[config.mk]
export PLATFORM = asap7
export DESIGN_NAME = alu_seq_ctrl
export DESIGN_NICKNAME = d
export VERILOG_FILES = /design/src/rtl/alu_seq_ctrl.sv
export SDC_FILE = /design/constraint.sdc
export NUM_CORES = 1
export LEC_CHECK = 0
export ABC_AREA = 1
export BUFFER_PORTS_ARGS = -buffer_cell BUFx3_ASAP7_75t_R
export CORE_MARGIN = 2.5
export CORE_UTILIZATION = 25
export CORNER = TC
export CTS_BUF_LIST = BUFx4_ASAP7_75t_R BUFx8_ASAP7_75t_R BUFx16f_ASAP7_75t_R
export CTS_CLUSTER_SIZE = 28
export DETAILED_ROUTE_END_ITERATION = 10
export HOLD_SLACK_MARGIN = 2.0
export MAX_ROUTING_LAYER = M5
export SETUP_SLACK_MARGIN = 30.0
export SLEW_MARGIN = 20
export SYNTH_ARGS = -nofsm -noshare
export SYNTH_HDL_FRONTEND = slang
export SYNTH_SLANG_ARGS = --single-unit
[constraint.sdc]
# times in ps, capacitances in fF
create_clock -name clk -period 271 [get_ports clk]
set_clock_uncertainty 20 [all_clocks]
set_input_delay 54.2 -clock clk [delete_from_list [all_inputs] [get_ports clk]]
set_output_delay 54.2 -clock clk [all_outputs]
set_load 1 [all_outputs]
[src/rtl/alu_seq_ctrl.sv]
// alu_seq_ctrl: sequences LOAD / ALU / INCDEC / SHIFT commands onto an external
//   4-bit register and ALU, repeating each command cmd_cnt+1 times.
// Latency: handshake at edge k -> EXEC k+1..k+N -> DONE k+N+1 -> IDLE.
// Backpressure: cmd_ready is high only in IDLE with clr low; offers while busy
//   are ignored.
//
// Ports:
//   clk, rst_n                 clock, asynchronous active-low reset
//   cmd_valid/cmd_ready        command handshake
//   cmd_kind/op/data/cnt       command fields (kind, opcode, operand, repeat)
//   clr                        synchronous abort plus register clear
//   alu_oc/alu_a/alu_b, alu_f  ALU drive and its combinational result
//   reg_cl..reg_il, reg_in     register controls and load value
//   reg_out                    register contents
//   busy, done, result         status, completion pulse, captured accumulator
module alu_seq_ctrl #(
  parameter int CNT_W = 4
) (
  input  logic             clk,
  input  logic             rst_n,
  input  logic             cmd_valid,
  output logic             cmd_ready,
  input  logic [1:0]       cmd_kind,
  input  logic [2:0]       cmd_op,
  input  logic [3:0]       cmd_data,
  input  logic [CNT_W-1:0] cmd_cnt,
  input  logic             clr,
  output logic [2:0]       alu_oc,
  output logic [3:0]       alu_a,
  output logic [3:0]       alu_b,
  input  logic [3:0]       alu_f,
  output logic             reg_cl,
  output logic             reg_ld,
  output logic             reg_inc,
  output logic             reg_dec,
  output logic             reg_sr,
  output logic             reg_ir,
  output logic             reg_sl,
  output logic             reg_il,
  output logic [3:0]       reg_in,
  input  logic [3:0]       reg_out,
  output logic             busy,
  output logic             done,
  output logic [3:0]       result
);

  localparam logic [1:0] S_IDLE  = 2'd0;
  localparam logic [1:0] S_EXEC  = 2'd1;
  localparam logic [1:0] S_DONE  = 2'd2;
  localparam logic [1:0] S_CLEAR = 2'd3;

  localparam logic [1:0] K_LOAD   = 2'd0;
  localparam logic [1:0] K_ALU    = 2'd1;
  localparam logic [1:0] K_INCDEC = 2'd2;
  localparam logic [1:0] K_SHIFT  = 2'd3;

  logic [1:0]       state;
  logic [1:0]       kind_q;
  logic [2:0]       op_q;
  logic [3:0]       data_q;
  logic [CNT_W-1:0] cnt_q;
  logic [3:0]       result_q;

  // Sequencing state. clr overrides every state, including a pending offer
  // in IDLE, so no command is latched while it is high.
  always_ff @(posedge clk or negedge rst_n) begin
    if (!rst_n) begin
      state    <= S_IDLE;
      kind_q   <= '0;
      op_q     <= '0;
      data_q   <= '0;
      cnt_q    <= '0;
      result_q <= '0;
    end else if (clr) begin
      state <= S_CLEAR;
      cnt_q <= '0;
    end else begin
      case (state)
        S_IDLE: begin
          if (cmd_valid) begin
            kind_q <= cmd_kind;
            op_q   <= cmd_op;
            data_q <= cmd_data;
            // LOAD is a single write regardless of the repeat field.
            cnt_q  <= (cmd_kind == K_LOAD) ? '0 : cmd_cnt;
            state  <= S_EXEC;
          end
        end
        S_EXEC: begin
          if (cnt_q == '0) begin
            state <= S_DONE;
          end else begin
            cnt_q <= cnt_q - 1'b1;
          end
        end
        S_DONE: begin
          // Register already holds the final iteration's value here.
          result_q <= reg_out;
          state    <= S_IDLE;
        end
        default: begin
          state <= S_IDLE;
        end
      endcase
    end
  end

  // Output decode from state plus latched command.
  always_comb begin
    cmd_ready = (state == S_IDLE) && !clr;
    busy      = (state != S_IDLE);
    done      = (state == S_DONE);
    result    = (state == S_DONE) ? reg_out : result_q;
    alu_oc    = '0;
    alu_a     = '0;
    alu_b     = '0;
    reg_cl    = 1'b0;
    reg_ld    = 1'b0;
    reg_inc   = 1'b0;
    reg_dec   = 1'b0;
    reg_sr    = 1'b0;
    reg_ir    = 1'b0;
    reg_sl    = 1'b0;
    reg_il    = 1'b0;
    reg_in    = '0;

    if (state == S_CLEAR) begin
      reg_cl = 1'b1;
    end else if (state == S_EXEC) begin
      case (kind_q)
        K_LOAD: begin
          reg_ld = 1'b1;
          reg_in = data_q;
        end
        K_ALU: begin
          // Each iteration feeds the register's current value back as a.
          alu_oc = op_q;
          alu_a  = reg_out;
          alu_b  = data_q;
          reg_ld = 1'b1;
          reg_in = alu_f;
        end
        K_INCDEC: begin
          reg_inc = !op_q[0];
          reg_dec = op_q[0];
        end
        default: begin
          // Serial-in bit is only driven alongside its own shift direction.
          reg_sr = !op_q[0];
          reg_ir = !op_q[0] && op_q[1];
          reg_sl = op_q[0];
          reg_il = op_q[0] && op_q[1];
        end
      endcase
    end
  end

endmodule
# Word-level counts from Yosys, hierarchy flattened
# Index checks and enable logic that the tools add are counted.
[op_classes]
add_sub_neg = 1
n_mul = 0
n_div = 0
magnitude_cmp = 0
n_eq_ne = 8
shifts = 0
muxes = 44
bitwise = 1
n_reduce_logical = 16
[ops]
columns = ["op", "n"]
rows = [
  ["4-bit two-way mux", 13],
  ["1-bit two-way mux", 22],
  ["4-bit one-hot mux with 2 select lines", 2],
  ["3-bit two-way mux", 3],
  ["3-bit inequality test, second input constant", 3],
  ["2-bit == test, second input constant", 3],
  ["2-bit logical NOT", 3],
  ["2-bit two-way mux", 3],
  ["3-bit AND reduction", 2],
  ["2-bit by 1-bit == test with 1-bit output, second input constant", 2],
  ["4-bit logical NOT", 1],
  ["2-bit one-hot mux with 2 select lines", 1],
  ["4-bit by 1-bit subtractor with 4-bit output, second input constant", 1],
  ["1-bit logical AND", 3],
  ["3-bit nonzero test", 1],
  ["3-bit OR reduction", 1],
  ["1-bit logical NOT", 2],
  ["2-bit AND reduction", 1],
  ["2-bit nonzero test", 1],
  ["2-bit OR reduction", 1],
  ["1-bit inverter", 1],
]
[totals]
ff_bits = 19
latch_bits = 0
ramBits = 0
romBits = 0
out_inout_bits = 30
word_cells = 76
memories = 0

# Longest topological paths before layout
# Gate-level depths: netlist of the first run.
[depth]
word_depth = 5
ltp_mapped = 8
ltp_nobuf = 7

# Worst setup path after synthesis of the first run
# Ideal clock, no wire load.
[synth_path]
path_type = "reg2out"
start = "register state[0]"
end = "output port alu_a[0]"
t_arrival_ps = 195.3
required_ps = 196.8
path_slack_ps = 1.5
path_stages_with_launch = 7
path_buffers = 2
path_cell_list = "DFFASRHQNx1 > BUFx12f > INVx4 > NAND2x2 > NOR2x2 > BUFx6f > AND3x1"
[synth_between]
elab_chain_cells = 3
word_cells_on_any_way = 4
classes_between = "eq/ne (2); mux (2)"
[synth_rtl]
columns = ["item", "line_no", "text"]
rows = [
  ["from (decl)", "57", "logic [1:0] state;"],
  ["from (signal assigned)", "68", "state <= S_IDLE;"],
  ["from (signal assigned)", "75", "state <= S_CLEAR;"],
  ["from (signal assigned)", "86", "state <= S_EXEC;"],
  ["2-bit by 1-bit == test with 1-bit output", "129", "end else if (state == S_EXEC) begin"],
  ["4-bit two-way mux", "129", ""],
  ["4-bit two-way mux (*)", "127", "if (state == S_CLEAR) begin"],
  ["to (decl)", "29", "output logic [3:0] alu_a,"],
]
# Mark *: on every way between the ends. The rest lies on a longest branch, timed or not.

# Final worst setup path of the first run
[layout_path]
start = "register state[1]"
end = "output port reg_il"
[layout_between]
elab_chain_cells = 3
word_cells_on_any_way = 4
classes_between = "eq/ne (2); mux (2)"
[layout_rtl]
columns = ["item", "line_no", "text"]
rows = [
  ["2-bit by 1-bit == test with 1-bit output", "129", ""],
  ["1-bit two-way mux", "129", ""],
  ["1-bit two-way mux (*)", "127", ""],
  ["to (decl)", "39", "output logic reg_il,"],
]
# Marked as above.

==> results of run 1 <==
## worst max path at each step
stage                        start   endpoint  slack [ps]
after floorplan           state[0]   alu_a[0]           2
after global placement    state[1]  reg_in[2]          -7
after detailed placement  state[1]     reg_il          -9
after CTS                 state[1]     reg_il         -47
after global routing      state[1]  reg_in[3]         -60
final                     state[1]     reg_il         -50
## worst max-delay path: stages, from the launching register on
cell and delay [ps]:
DFFASRHQNx1 62, BUFx3 27, INVx6 12, NOR2x2 17, AND4x2 37, AND2x2 21, BUFx3 17
## synthesized netlist by cell type (all sizes together)
library cell  count
NOR2             12
AO31              1
NAND3             3
AO22              4
AOI21             5
OA21              6
AO21             14
BUF               7
XOR2              1
AND4              4
NAND2            21
AND3             25
AOI211            1
DFFASRHQN        19
AND2              8
OAI21             6
INV              27
TIEHI             1
NOR3              2
## state kept, by name (all words and copies together) (netlist names)
name,flops
cnt_q,4
data_q,4
kind_q,2
op_q,3
result_q,4
state,2
## metal layers
metal / wire (microns) / part of all wire [%] / GRT usage, % / vias up
M1: - / - / - / 748
M2: 231 / 37 / 7.07 / 933
M3: 278 / 45 / 6.94 / 104
M4: 66 / 11 / 2.06 / 31
M5: 42 / 6.8 / 1.50 / 0
M6: 0 / 0 / - / 0
M7: 0 / 0 / - / -
## where the power goes
part           leakage, uW  switching, uW  total (uW)  internal [uW]
logic               0.0252            133         273            140
registers          0.00327           15.4         126            111
clock network     0.000409           26.7        47.8           21.1
## cell type report
type	instances	area [sq um]	area share, %
clock buffer	3	0.306	0.920
clock inverter	1	0.0583	0.175
timing repair buffer	92	8.86	26.6
tie	19	0.831	2.50
multi-input combinational	116	12.6	38.0
tap	66	1.92	5.78
inverter	27	1.46	4.38
sequential	19	7.20	21.6
## through the flow
| step | utilization, % | setup TNS (ps) | setup slack, ps |
|---|---|---|---|
| after floorplan | - | 0 | 1.88 |
| after global placement | 34.9 | -58.1 | -7.13 |
| after detailed placement | 34.9 | -90.8 | -8.90 |
| after CTS | 39.6 | -1175 | -47.0 |
| after global routing | 40.2 | -1746 | -59.8 |
| final | 40.2 | -1354 | -50.2 |
## logic make-up (layout without fill, tap and decap cells)
family	Yosys count	after routing	share of synthesized area, %
simple gates	75	78	35.7
buf+inv	34	123	11.3
xor+xnor	1	1	0.734
flops	19	19	33.0
compound gates	37	37	19.1
other cells	1	19	0.200
## repair_timing
item,4_1_cts,5_1_grt
gates cloned,4,0
hold buffers,2,0
pin swaps,15,4
setup buffers,23,5
gates resized for setup,21,2
endpoints found under the hold margin,19,0
endpoints found under the setup margin,42,45
==> flow_summary.yaml, run 1 <==
yosys:
  syn-instance-count: 167
  synth_top_cells_by_area: "DFFASRHQNx1 33%, AND3x1 10%, NAND2x1 6.8%"
  ys_warn_count: 1
  synthesis.area_sq_um: 21.9
  avgSynthCellArea_sq_um: 0.131
  synth_seq_area_share_pct: 33.0
  ys_seq_elements: 19
  synth_top_area_share_pct: 33.0
  synth_top_area_cell: "DFFASRHQNx1"
  ys_types: 31
power:
  p_per_area_nw_per_um2: 13400
  finalPower_uw: 447
  irDropWorstVdd_mv: 2.88
  power_leakage_uw: 0.0289
critical_path:
  r2r_end: "kind_q[0]"
  required_ps: 197
  r2r_cells: 10
  crit_arrival_ps: 247
  cp-end-kind: "primary output"
  rrSetupSlack_ps: -15
  startpoint_type: "register"
  cp_max_fo: 6
  criticalPathCategory: "register to primary output"
  r2r_start: "state[1]"
sta:
  finalCritPeriodShare_pct: 119
  hold_viol: 0
  period_minus_slack_ps: 321
  slew_headroom_pct: 72.4
  hold_slack_ps: 11.7
  worst_pin_slew_ps: 88.3
  finalSetupViolations: 44
  rsz0062_at_grt: "yes"
  fin_ws_ps: -50.2
  fmax_ghz: 3.11
  slew_viol_final: 0
cells_and_area:
  finalNetCount: 303
  fillers: 419
  areaGrowthSynthToFinish_pct: 52.3
  antenna_cells: 0
  final_common_cell: "BUFx3"
  final_cell_count_no_fill: 343
  layout-drive-gt1-share_pct: 51.6
  final_cell_area_sq_um: 33.3
  final_cell_mix: "75 x BUFx3, 24 x AND3x1, 22 x INVx1, 19 x DFFASRHQNx1, 19 x TIEHIx1"
run:
  cap_violations: 0
floorplanning:
  pin_count: 55
  die_y_microns: 14.3
  die_x_microns: 14.3
  die_area_sq_um: 206
  start_util_pct: 26.4
  core_sq_um: 82.8
  num_rows: 33
detailed_routing:
  wl_per_cell_microns: 1.80
  dr_total_vias: 1816
  routed_wl_microns: 619
  post_drt_via_cell_ratio: 5.29
  ant_nets: 0
  drt_iter0_markers: 20
  dr.pass1.iters: 3
  drc: 0
global_route:
  grt_usage_pct: 4.67
  grt_start_max_net_pins: 20
  grt_overflow_total: 0
  grt_pass1_wl_microns: 950
  first_global_vias: 1824
cts:
  path_clk_slew_ps: 23
  numCtsBuffers: 3
  clock_path_buffers: 2
  cts_sinks: 19
  ctsHtreeMaxLevel: 1
  clk_latency_ps: 51
  cts_root_buf: "BUFx4"
  cts_tree: "done"
placed_design:
  gp_congestion: 0.596
  placed_area_sq_um: 28.9
  placedCellCount: 305
  port_buffers: 54
  detailed_place_hpwl_microns: 491
hold_path:
  hold_depth: 3
  hold_path_class: "input port to register"
  min_to: "data_q[3]"
  hp-start: "cmd_data[3]"
status:
  failed_checks: "setup timing"
  status: "finished, violations left"
Note: power is estimated with default switching activity, not from simulation.
==> run 2: changes to the inputs <==
--- a/config.mk
+++ b/config.mk
@@ -10,7 +10,7 @@
 export CORE_MARGIN = 2.5
 export CORE_UTILIZATION = 25
 export CORNER = TC
-export CTS_BUF_LIST = BUFx4_ASAP7_75t_R BUFx8_ASAP7_75t_R BUFx16f_ASAP7_75t_R
+export CTS_BUF_LIST = BUFx8_ASAP7_75t_R
 export CTS_CLUSTER_SIZE = 28
 export DETAILED_ROUTE_END_ITERATION = 10
 export HOLD_SLACK_MARGIN = 2.0
==> run 2 against run 1 <==
The flow still finishes with violations (setup timing). Maximum frequency increased by 3.6%. Clock-buffer cell count did not move. Sequential share of layout area grew 0.33 points. Wire length unchanged. Combinational power decreased by 5%. Register-to-register slack gained 2 ps. Critical path type unchanged. Highest routed layer unchanged.
==> flow_summary.yaml, run 2 (synthesis gave the netlist of run 1 again) <==
cells_and_area:
  multi_input_area_sq_um: 12.6
  areaGrowthSynthToFinish_pct: 50.0
  final_cell_count_no_fill: 336
  final_common_cell: "BUFx3"
  antenna_cells: 0
  seqCellArea_sq_um: 7.20
  utilization_pct: 39.6
  fillers: 423
  finalNetCount: 296
  largestRegisters: "cnt_q (4), data_q (4), result_q (4)"
  final_cell_mix: "70 x BUFx3, 24 x AND3x1, 22 x INVx1, 19 x DFFASRHQNx1, 19 x TIEHIx1"
  layout-drive-gt1-share_pct: 50.0
critical_path:
  criticalPathCategory: "register to primary output"
  startpoint_type: "register"
  path_cells: "BUFx3 -> INVx6 -> NOR2x2 -> AND4x2 -> AND2x2 -> BUFx3"
  cp-end-kind: "primary output"
  cp_slowest_stage_delay_ps: 60
  crit_top_cell: "BUFx3"
  crit_arrival_ps: 236
  r2r_cells: 10
  cp_max_fo: 8
  crit_path_top_delay_cell: "DFFASRHQNx1"
  required_ps: 197
placed_design:
  detailed_place_hpwl_microns: 491
  port_buffers: 54
  placedCellCount: 305
  pre_cts_ws_ps: -8.90
  gp_congestion: 0.596
run:
  cap_violations: 0
floorplanning:
  pin_count: 55
  core_sq_um: 82.8
  num_rows: 33
  start_util_pct: 26.4
  die_y_microns: 14.3
  die_area_sq_um: 206
  die_x_microns: 14.3
sta:
  finalSetupViolations: 39
  worst_pin_slew_ps: 64.7
  fin_ws_ps: -39.1
  fmax_ghz: 3.23
  period_minus_slack_ps: 310
  finalCritPeriodShare_pct: 114
  rsz0062_at_grt: "yes"
  slew_headroom_pct: 79.8
  hold_viol: 0
  slew_viol_final: 0
detailed_routing:
  route.m4.wl_microns: 63
  drt-m2-wl_microns: 231
  drc: 0
  dr.pass1.iters: 3
  dr_total_vias: 1787
  wl_per_cell_microns: 1.84
  drt_iter0_markers: 22
  wl_m3_microns: 280
  routed_wl_microns: 619
  post_drt_via_cell_ratio: 5.32
  ant_nets: 0
hold_path:
  hold_path_class: "input port to async pin"
power:
  pwr-share-clk_pct: 14.7
  irDropWorstVdd_mv: 3.71
  intPower_uw: 280
  p_per_area_nw_per_um2: 13800
  switching_share_pct: 38.3
  power_switching_uw: 174
  comb_power_share_pct: 57.4
  power_frac_seq_pct: 27.9
  power_leakage_uw: 0.0285
global_route:
  first_global_vias: 1805
  grt_usage_pct: 4.64
  grt_start_max_net_pins: 20
  grt_pass1_wl_microns: 945
  grt_overflow_total: 0
cts:
  clk_latency_ps: 44
  path_clk_slew_ps: 15
  cts_tree: "done"
  numCtsBuffers: 3
  cts_sinks: 19
  ctsHtreeMaxLevel: 1
  clock_path_buffers: 2
  cts_root_buf: "BUFx8"
status:
  status: "finished, violations left"
  failed_checks: "setup timing"
==> run 2: what timing repair did <==
item,4_1_cts,5_1_grt
endpoints found under the setup margin,42,45
setup buffers,17,5
resized for setup,17,6
hold buffers,1,0
hold endpoints to repair,19,0
gates cloned,4,0
pin swaps,14,7
==> run 2: per-stage QoR <==
stage	hold WS (ps)	TNS, ps	cell area [sq um]	power (uW)
2_1_floorplan	13.0	0	22.7	296
3_3_place_gp	41.0	-58.1	28.9	351
3_5_place_dp	40.6	-90.8	28.9	352
4_1_cts	6.58	-867	32.0	449
5_1_grt	6.38	-1340	32.8	472
6_report	4.36	-1011	32.8	454
==> run 2: power groups by stage <==
stage	clock network, uW	logic (uW)	registers [uW]
2_1_floorplan	0	165	131
3_3_place_gp	0	221	129
3_5_place_dp	0	222	130
4_1_cts	67.5	255	127
5_1_grt	69.2	275	128
6_report	66.6	260	127
==> run 2: worst max-delay path, delay by kind of cell, from the launching register on <==
kind                   cells  cell delay (ps)
and+or+nand+nor            3               75
DFF                        1               60
buffers and inverters      3               55
==> run 2: final timing paths <==
| kind | slack (ps) | end | from |
|---|---|---|---|
| min in group clk | 21 | data_q[3] | cmd_data[3] |
| max in group asynchronous | 206 | result_q[3] | rst_n |
| hold / removal | 4 | cnt_q[0] | rst_n |
| setup reg to reg | -13 | op_q[2] | state[1] |
| setup / recovery | -39 | reg_il | state[1] |
| hold reg to reg | 51 | result_q[0] | result_q[0] |
==> run 2: layout make-up <==
type,count,area share [%]
multi-input combinational,116,38.4
timing repair buffer,85,25.0
sequential,19,22.0
tap,66,5.87
inverter,27,4.45
tie,19,2.53
clock buffer,3,1.60
clock inverter,1,0.178
==> run 2: routing by layer <==
layer,up-vias,global-route usage (%),part of all wire (%)
M1,734,-,-
M2,929,7.05,37
M3,89,6.88,45
M4,35,1.98,10
M5,0,1.52,6.9
M6,0,-,0
M7,-,-,0
==> run 3: changes to the inputs <==
--- a/config.mk
+++ b/config.mk
@@ -7,7 +7,7 @@
 export LEC_CHECK = 0
 export ABC_AREA = 1
 export BUFFER_PORTS_ARGS = -buffer_cell BUFx3_ASAP7_75t_R
-export CORE_MARGIN = 2.5
+export CORE_MARGIN = 0.75
 export CORE_UTILIZATION = 25
 export CORNER = TC
 export CTS_BUF_LIST = BUFx8_ASAP7_75t_R
==> run 3 against run 2 <==
The flow still finishes with violations (setup timing). Non-clock buffer count grew 4. Highest routed layer unchanged. Total power grew 4.2%. Utilization shrank 0.16 points. Worst hold slack gained 2.6 ps. Clock-buffer cell count is the same. Largest cell class unchanged. Global-route usage grew 2.4 points. First-iteration DRC count shrank 32%. Flip-flop and latch count is the same. Worst setup slack gained 3.7 ps. Critical path type unchanged.
==> flow_summary.yaml, run 3 (synthesis gave the netlist of run 1 again) <==
cts:
  clock_path_buffers: 2
  ctsHtreeMaxLevel: 1
  clk_latency_ps: 44
  cts_sinks: 19
  path_clk_slew_ps: 16
  cts_tree: "done"
  numCtsBuffers: 3
  cts_root_buf: "BUFx8"
placed_design:
  placedCellCount: 311
  port_buffers: 54
  pre_cts_ws_ps: -6.48
  placed_area_sq_um: 29.3
  gp_congestion: 0.562
  detailed_place_hpwl_microns: 387
critical_path:
  crit_top_cell: "BUFx3"
  path_cells: "BUFx3 -> INVx6 -> NOR2x2 -> AND4x2 -> AND2x2 -> BUFx3"
  crit_family: "simple AND/OR/NAND/NOR gates"
  crit_path_top_delay_cell: "DFFASRHQNx1"
  cp_max_fo: 5
  cp_slowest_stage_delay_ps: 60
  r2r_end: "data_q[2]"
  required_ps: 197
  criticalPathCategory: "register to primary output"
  r2r_cells: 10
  r2r_start: "state[1]"
  crit_cells: 6
  crit_arrival_ps: 232
  startpoint_type: "register"
  cp_num_buf_inv: 3
  rrSetupSlack_ps: -4
  cp-end-kind: "primary output"
sta:
  finalSetupViolations: 39
  finalCritPeriodShare_pct: 113
  worst_pin_slew_ps: 60.2
  slew_headroom_pct: 81.2
  hold_viol: 0
  fin_ws_ps: -35.4
  slew_viol_final: 0
  rsz0062_at_grt: "yes"
  fmax_ghz: 3.26
  period_minus_slack_ps: 306
cells_and_area:
  utilization_pct: 39.5
  areaGrowthSynthToFinish_pct: 54.8
  final_cell_count_no_fill: 341
  fillers: 470
  largestRegisters: "cnt_q (4), data_q (4), result_q (4)"
  final_common_cell: "BUFx3"
  final_cell_mix: "73 x BUFx3, 25 x AND3x1, 19 x INVx1, 19 x DFFASRHQNx1, 19 x TIEHIx1"
  antenna_cells: 0
  layout-drive-gt1-share_pct: 53.1
  finalNetCount: 299
  final_cell_area_sq_um: 33.8
hold_path:
  hold_path_class: "input port to async pin"
floorplanning:
  start_util_pct: 25.5
  pin_count: 55
  die_x_microns: 10.8
  core_sq_um: 85.8
  die_y_microns: 10.8
  num_rows: 34
  die_area_sq_um: 118
detailed_routing:
  drc: 0
  wl_per_cell_microns: 1.49
  dr.pass1.iters: 2
  post_drt_via_cell_ratio: 5.28
  wl_m3_microns: 258
  route.m4.wl_microns: 30
  dr_total_vias: 1799
  ant_nets: 0
  drt_iter0_markers: 15
  routed_wl_microns: 509
  drt-m2-wl_microns: 201
run:
  cap_violations: 0
global_route:
  grt_pass1_wl_microns: 843
  grt_overflow_total: 0
  grt_start_max_net_pins: 20
  first_global_vias: 1882
  grt_usage_pct: 7.02
status:
  status: "finished, violations left"
  failed_checks: "setup timing"
power:
  power_frac_seq_pct: 26.8
  switching_share_pct: 37.8
  intPower_uw: 294
  finalPower_uw: 473
  comb_power_share_pct: 59.0
  power_switching_uw: 179
  p_per_area_nw_per_um2: 14000
  irDropWorstVdd_mv: 3.19
  pwr-share-clk_pct: 14.2
  power_leakage_uw: 0.0295
## run 3: changes by cell type in the layout (fill, tap and decap cells not counted), moves of 2 or more
cell,delta
BUFx3,+3
INVx1,-3
INVx2,+3
BUFx12f,+2
NAND3x1,-2
NAND3x2,+2
NOR2x1,-2
## run 3: worst max path at each step
stage | slack (ps) | to | start
floorplan | 2 | alu_a[0] | state[0]
detailed placement | -6 | reg_ir | state[1]
global route | -42 | reg_in[3] | state[1]
global placement | -4 | reg_ir | state[1]
finish | -35 | reg_ir | state[1]
CTS | -38 | reg_ir | state[0]
## run 3: power by group through the flow
stage	Sequential [uW]	Clock, uW	Combinational (uW)
2_1_floorplan	131	0	165
3_3_place_gp	130	0	223
3_5_place_dp	130	0	224
4_1_cts	127	68.1	262
5_1_grt	128	69.9	293
6_report	127	66.9	279
## run 3: routing by layer
layer,part of all wire [%],GRT usage (%)
M6,0,-
M4,5.9,1.41
M7,0,-
M5,3.5,1.25
M3,51,11.9
M2,39,11.5
## run 3: layout make-up
type / instances / area (sq um) / area share, %
tie cells: 19 / 0.831 / 2.46
flip-flops and latches: 19 / 7.20 / 21.3
inverters: 27 / 1.50 / 4.44
clock inverters: 1 / 0.0583 / 0.172
multi-input cells: 115 / 12.9 / 38.0
repair buffers: 89 / 8.88 / 26.2
clock buffers: 3 / 0.525 / 1.55
well taps: 68 / 1.98 / 5.86
## run 3: stage by stage
| stage | hold WS (ps) | setup TNS [ps] |
|---|---|---|
| floorplan | 13.0 | 0 |
| global placement | 40.6 | -18.4 |
| detailed placement | 40.9 | -35.4 |
| CTS | 7.44 | -827 |
| global route | 8.86 | -1159 |
| finish | 6.93 | -861 |
## run 3: timing repair
item,4_1_cts,5_1_grt
resized for setup,25,7
hold endpoints to repair,19,0
pin swaps,25,21
setup buffers,14,9
endpoints found under the setup margin,42,44
hold buffers,1,0
cloned,2,0
